<file path="src/rtl/inst_fetch.sv">
// inst_fetch: instruction fetch stage. Snapshots IM0..IM7 into an 8-entry
// store, then streams one instruction per cycle to the consumer while
// following branch redirects. Fetch stops on a halt word, on running past
// PC 7, or when MAX_ISSUE instructions have been accepted.
//
// Handshake: IN/PC are valid while ins_valid=1; a transfer happens on a
// rising clk edge with ins_valid=1 and ins_ready=1. While ins_valid=1 and
// ins_ready=0, IN, PC and ins_valid hold steady. br_taken/br_target are only
// looked at in a transfer cycle.
//
// Optional build macro FETCH_PERF_EN adds stall_cnt, a saturating count of
// cycles with ins_valid=1 and ins_ready=0.
module inst_fetch #(
  parameter int                DATA_W    = 32,
  parameter logic [DATA_W-1:0] HALT_WORD = 32'hFFFF_FFFF,
  parameter int                MAX_ISSUE = 100
) (
  input  logic              clk,
  input  logic              RST,
  input  logic [DATA_W-1:0] IM0,
  input  logic [DATA_W-1:0] IM1,
  input  logic [DATA_W-1:0] IM2,
  input  logic [DATA_W-1:0] IM3,
  input  logic [DATA_W-1:0] IM4,
  input  logic [DATA_W-1:0] IM5,
  input  logic [DATA_W-1:0] IM6,
  input  logic [DATA_W-1:0] IM7,
  input  logic              ins_ready,
  input  logic              br_taken,
  input  logic [2:0]        br_target,
  output logic [DATA_W-1:0] IN,
  output logic [2:0]        PC,
  output logic              ins_valid,
  output logic              done,
  output logic [7:0]        issue_cnt,
  output logic [1:0]        dbg_state
`ifdef FETCH_PERF_EN
  ,
  output logic [15:0]       stall_cnt
`endif
);

  typedef enum logic [1:0] {
    S_IDLE  = 2'd0,
    S_LOAD  = 2'd1,
    S_FETCH = 2'd2,
    S_DONE  = 2'd3
  } state_t;

  localparam logic [8:0] MAX_ISSUE_W = 9'(MAX_ISSUE);

  state_t            state_q, state_d;
  logic [DATA_W-1:0] store_q [8];
  logic [DATA_W-1:0] store_d [8];
  logic [DATA_W-1:0] in_q, in_d;
  logic [2:0]        pc_q, pc_d;
  logic              valid_q, valid_d;
  logic              done_q, done_d;
  logic [7:0]        cnt_q, cnt_d;
  logic [2:0]        next_pc;
  logic [8:0]        cnt_plus1;
  logic              xfer;

  assign xfer      = valid_q & ins_ready;
  assign cnt_plus1 = {1'b0, cnt_q} + 9'd1;

  // Next-state, store load and output register computation.
  always_comb begin
    state_d = state_q;
    in_d    = in_q;
    pc_d    = pc_q;
    valid_d = valid_q;
    done_d  = done_q;
    cnt_d   = cnt_q;
    next_pc = pc_q + 3'd1;
    for (int i = 0; i < 8; i++) store_d[i] = store_q[i];
    case (state_q)
      S_IDLE: state_d = S_LOAD;
      S_LOAD: begin
        store_d[0] = IM0;
        store_d[1] = IM1;
        store_d[2] = IM2;
        store_d[3] = IM3;
        store_d[4] = IM4;
        store_d[5] = IM5;
        store_d[6] = IM6;
        store_d[7] = IM7;
        // The store is written on this same edge, so check IM0 directly.
        if (IM0 == HALT_WORD) begin
          state_d = S_DONE;
          done_d  = 1'b1;
        end else begin
          in_d    = IM0;
          pc_d    = 3'd0;
          valid_d = 1'b1;
          state_d = S_FETCH;
        end
      end
      S_FETCH: begin
        if (xfer) begin
          if (cnt_q != 8'hFF) cnt_d = cnt_q + 8'd1;
          if (br_taken) next_pc = br_target;
          // All three stop causes lead to the same DONE outcome; PC never wraps.
          if ((cnt_plus1 == MAX_ISSUE_W) ||
              (!br_taken && pc_q == 3'd7) ||
              (store_q[next_pc] == HALT_WORD)) begin
            state_d = S_DONE;
            valid_d = 1'b0;
            done_d  = 1'b1;
          end else begin
            in_d = store_q[next_pc];
            pc_d = next_pc;
          end
        end
      end
      default: ; // S_DONE holds everything until reset
    endcase
  end

  // State and datapath registers with asynchronous reset.
  always_ff @(posedge clk or posedge RST) begin
    if (RST) begin
      state_q <= S_IDLE;
      in_q    <= '0;
      pc_q    <= '0;
      valid_q <= 1'b0;
      done_q  <= 1'b0;
      cnt_q   <= '0;
      for (int i = 0; i < 8; i++) store_q[i] <= '0;
    end else begin
      state_q <= state_d;
      in_q    <= in_d;
      pc_q    <= pc_d;
      valid_q <= valid_d;
      done_q  <= done_d;
      cnt_q   <= cnt_d;
      for (int i = 0; i < 8; i++) store_q[i] <= store_d[i];
    end
  end

  assign IN        = in_q;
  assign PC        = pc_q;
  assign ins_valid = valid_q;
  assign done      = done_q;
  assign issue_cnt = cnt_q;
  assign dbg_state = state_q;

`ifdef FETCH_PERF_EN
  logic [15:0] stall_q, stall_d;

  // Count stalled cycles; ins_valid is low in DONE so the count freezes there.
  always_comb begin
    stall_d = stall_q;
    if (valid_q && !ins_ready && stall_q != 16'hFFFF) stall_d = stall_q + 16'd1;
  end

  // Stall counter register.
  always_ff @(posedge clk or posedge RST) begin
    if (RST) stall_q <= '0;
    else     stall_q <= stall_d;
  end

  assign stall_cnt = stall_q;
`endif

endmodule

</file>
<file path="config.mk">
export PLATFORM = asap7
export DESIGN_NAME = inst_fetch
export DESIGN_NICKNAME = d
export VERILOG_FILES = /design/src/rtl/inst_fetch.sv
export SDC_FILE = /design/constraint.sdc
export NUM_CORES = 1
export LEC_CHECK = 0
export CORE_MARGIN = 1.2
export CORE_UTILIZATION = 55
export CORNER = BC
export CTS_CLUSTER_DIAMETER = 20
export DETAILED_ROUTE_END_ITERATION = 6
export DONT_BUFFER_PORTS = 1
export PLACE_DENSITY = 0.71
export SKIP_CTS_REPAIR_TIMING = 1
export SLEW_MARGIN = 20
export SYNTH_ARGS = -nofsm -noshare
export SYNTH_HDL_FRONTEND = slang
export SYNTH_SLANG_ARGS = --single-unit
</file>
<file path="constraint.sdc">
# times in ps, capacitances in fF
create_clock -name clk -period 1691 [get_ports clk]
set_input_delay 338.2 -clock clk [delete_from_list [all_inputs] [get_ports clk]]
set_output_delay 338.2 -clock clk [all_outputs]
set_load 10 [all_outputs]
</file>
# Yosys cells after proc, flatten, opt, wreduce, memory -nomap -nowiden
# Cells that the tools add are included.
# classes
add_sub_neg,3
multipliers,0
div,0
order_cmp,1
eq_ne,12
shifts,0
n_mux,26
bitwise_logic,2
n_reduce_logical,12
# ops
operator,count
$mux W32,5
$bmux W32 S3,1
$eq A32 B32 Y1 const B,2
$pmux W32 S2,1
$mux W3,6
$reduce_and A4 Y1,3
$ne A2 B2 Y1 const B,5
$add A8 B1 Y9 const B,1
$eq A9 B7 Y1 const B,1
$add A8 B1 Y8 const B,1
$ne A8 B8 Y1 const B,1
$mux W1,7
$pmux W2 S3,1
$pmux W3 S2,1
$reduce_and A3 Y1,2
$ge A4 B4 Y1 const B,1
$mux W2,2
$not A3 Y4,1
$pmux W1 S2,2
$add A3 B1 Y3 const B,1
$eq A3 B3 Y1 const B,1
$reduce_bool A3 Y1,1
$eq A2 B1 Y1 const B,1
$eq A2 B2 Y1 const B,1
6 further kinds,7
# totals
regBits,303
latch_bits,0
mem_bits_rw,0
romBits,0
in_bits,263
output_inout_bits,47
memories,0

# Depth between registers and ports, before layout
# logic_depth
depth_word,13
ltp_mapped,17
depth_no_buf,11

# Worst setup path before layout
# No wires, ideal clock.
# synth_timing
path_kind,input-to-reg
from,input port br_taken
to,"register in_q[15], in the netlist IN[15]"
setup_ps,14.7
t_arrival_ps,628.3
required_time_ps,1676.3
setup_slack_ps,1048.0
stages,15
cell_sequence,BUFx4f > AND2x2 > AO31x2 > BUFx6f > BUFx4f > AO211x2 > NAND3x1 > AND4x1 > AND5x1 > AND5x1 > AO21x2 > AO222x2 > BUFx6f > BUFx3 > OA21x2
# synth_via
elab_chain_len,11
# synth_lines
item,line,source
start: declaration,29,"input logic br_taken,"
$mux W3,102,if (br_taken) next_pc = br_target;
$mux W3,100,if (xfer) begin
$mux W3,77,case (state_q)
$not A3 Y4 (not written as such),"106, 111",
$bmux W32 S3,"106, 111",
$mux W32 (not written as such) (2 in a row),"106, 111",
$eq A32 B32 Y1,106,(store_q[next_pc] == HALT_WORD)) begin
$logic_or A1 B1 Y1,105,(!br_taken && pc_q == 3'd7) ||
$ne A2 B2 Y1 (no source line),--,
$reduce_and A4 Y1 (no source line),--,
end signal: assignment,132,in_q <= in_d;
end: declaration,55,"logic [DATA_W-1:0] in_q, in_d;"
# Several ways; a longest one is shown, not always the timed one. The select of a mux whose other input is x is not followed.
# A chain may end at the register's enable or synchronous reset.

# Worst setup path after layout
# layout_timing
from,input port br_taken
to,"register in_q[3], in the netlist IN[3]"
# The elaborated chain is that of the path after synthesis.

==> out/qor.txt <==
Status = finished, final reports clean
Core area = 434 um^2
FFs w/ async S/R, synth = 1.00
CP required = 1746 ps
Initial core utilization = 0.556
Routed Antenna Nets = 0
CP Capture Type = flip-flop
Row count = 77
Grt total ovfl = 0
Hold EP = IN[9]
DIE AREA = 546 um^2
Sinks on the clock net = 303
Area of the multi-input gates = 112 um^2
First DRT Iteration DRCs = 442
Critical register-to-register path startpoint = PC[0]
Min-delay src = IN[9]
Post-synth top area share = 0.476
RD Place Congestion = 0.602
Share of cells above drive strength 1 = 0.313
CP startpoint kind = primary input
Largest net degree at the start of global routing = 132
GR Util All Layers = 0.138
WS Path Type = primary input to flip-flop
Final Hold Viols = 0
Area growth syn-to-layout = 7.92%
CTS Buffer Depth = 3
CTS H-Tree Depth = 2
I/O Buffers = 0
Synth area leaders = DFFASRHQNx1, OA21x2, NAND2x1, OA211x2, AOI211x1
Min Hold Slack = 40.2 ps
Commonest register cell after synthesis = DFFASRHQNx1
DRT Pass-1 Iters = 4
Routed wire length per instance = 3.26 um
Final wirelength = 6390 um
Yosys reg bits = 303
Fmax = 1.05 GHz
CTS tree = built
Post-synth top area cell = DFFASRHQNx1
Final Total Pwr = 945 uW
Power Density = 3630 nW/um^2
Final slew viol count = 0
Final HPWL DP = 4560 um
Vias = 16.5k
# fillers = 2313
Max VDD drop = 1.69 mV
Io pins = 310
Warnings, synthesis = 1
DRC Markers = 0
Final Cycle Share = 0.563
Minimum clock period = 952 ps
HP Class = flip-flop to flip-flop
Hold Path Depth = 1
CTS buffer count = 37
Yosys cell types = 39
Final nets = 2040
Slew headroom = 0.141
Post-synthesis sequential area ratio = 0.476
Vias in the first global route = 14.2k
Worst r2r dst = IN[3]
Syn Area/Cell = 0.155 um^2
Final setup viols = 0
Chip height = 23.4 um
Leakage = 0.118 uW
Non-filler cells, final = 1958
Die width = 23.4 um
Worst-margin pin slew = 275 ps
First-pass GRT wire length = 9090 um
Reg clk slew, reported paths = 11 ps
Critical path arrival = 1008 ps
Synthesized cell area = 242 um^2
Worst-Skew Late Latency = 75 ps
Setup Skew = 5.65 ps
CP max FO = 93
Via density = 8.42
Flop2flop setup slack = 984 ps
Placed Instances = 1888
CTS Root Cell = BUFx4
Commonest cells after routing, fill and taps aside = DFFASRHQNx1, TIEHIx1, NAND2x1
FF+latch area = 115 um^2
Fin Setup TNS = 0 ps
Register-to-Register Path Depth = 13
RSZ-0062 raised after global routing = no
Number of max-cap violations = 0
Synth Instances = 1556
ANT cells = 0
[logic make-up after synthesis]
family / synth area share
AO/OA/AOI/OAI: 0.285
XOR/XNOR: 0.00471
other: 0.000181
AND/OR/NAND/NOR: 0.173
flip-flops: 0.476
buffers and inverters: 0.0613
[sequential cells by signal, summed over array words and instances, names as in the netlist]
signal	flops
ins_valid	1
dbg_state	2
PC	3
issue_cnt	8
store_q	256
IN	32
done	1
[how the worst max path moves through the flow]
stage,start,endpoint,slack [ps],cells past startpoint
3_3_place_gp,br_taken,IN[10],763,13
3_5_place_dp,br_taken,IN[4],750,13
6_report,br_taken,IN[3],739,13
5_1_grt,br_taken,IN[4],741,13
4_1_cts,br_taken,IN[4],827,13
2_1_floorplan,RST,IN[0],774,1
[synth_stat cells, types with 8 or more instances]
cell,instances
AND2x2,46
AND3x1,15
AND4x1,17
AO211x2,24
AO21x1,45
AOI211x1,58
AOI21x1,26
BUFx2,104
BUFx3,19
BUFx6f,10
DFFASRHQNx1,303
INVx1,75
NAND2x1,286
NAND3x1,12
OA211x2,112
OA21x2,276
OA31x2,8
OAI22x1,10
OR3x1,64
[worst max-delay path: stages]
cell,delay (ps)
NAND2x1,105
OAI21x1,79
BUFx3,55
AND2x2,46
AO21x1,19
OAI22x1,14
OA21x2,22
AND5x1,31
AO21x2,21
AO222x2,54
BUFx3,62
AOI211x1,25
AOI21x1,16
[routing by layer]
metal | wire (um) | GRT usage
M7 | 0 | 0
M6 | 4 | 0
M5 | 447 | 0.0586
M4 | 1090 | 0.0861
M3 | 2600 | 0.225
M2 | 2250 | 0.324
[report_power, final]
group	switching, uW	internal, uW
registers	31.0	264
clock network	98.9	150
logic	249	154
[final cells by class]
cell class,count,share of cell area
multi-input combinational,1039,0.429
tie,303,0.0508
sequential,303,0.441
tap,154,0.0172
clock buffer,64,0.0384
inverter,76,0.0129
timing repair buffer,17,0.0102
clock inverter,2,0.000559
[metrics by stage]
stage	setup WS, ps	utilization	cell area (um^2)
after global routing	741	0.600	261
after global placement	763	0.574	249
after CTS	827	0.597	259
final	739	0.600	261
after floorplan	774	-	255
after detailed placement	750	0.574	249
No activity file was read; power rests on OpenSTA's default activity.
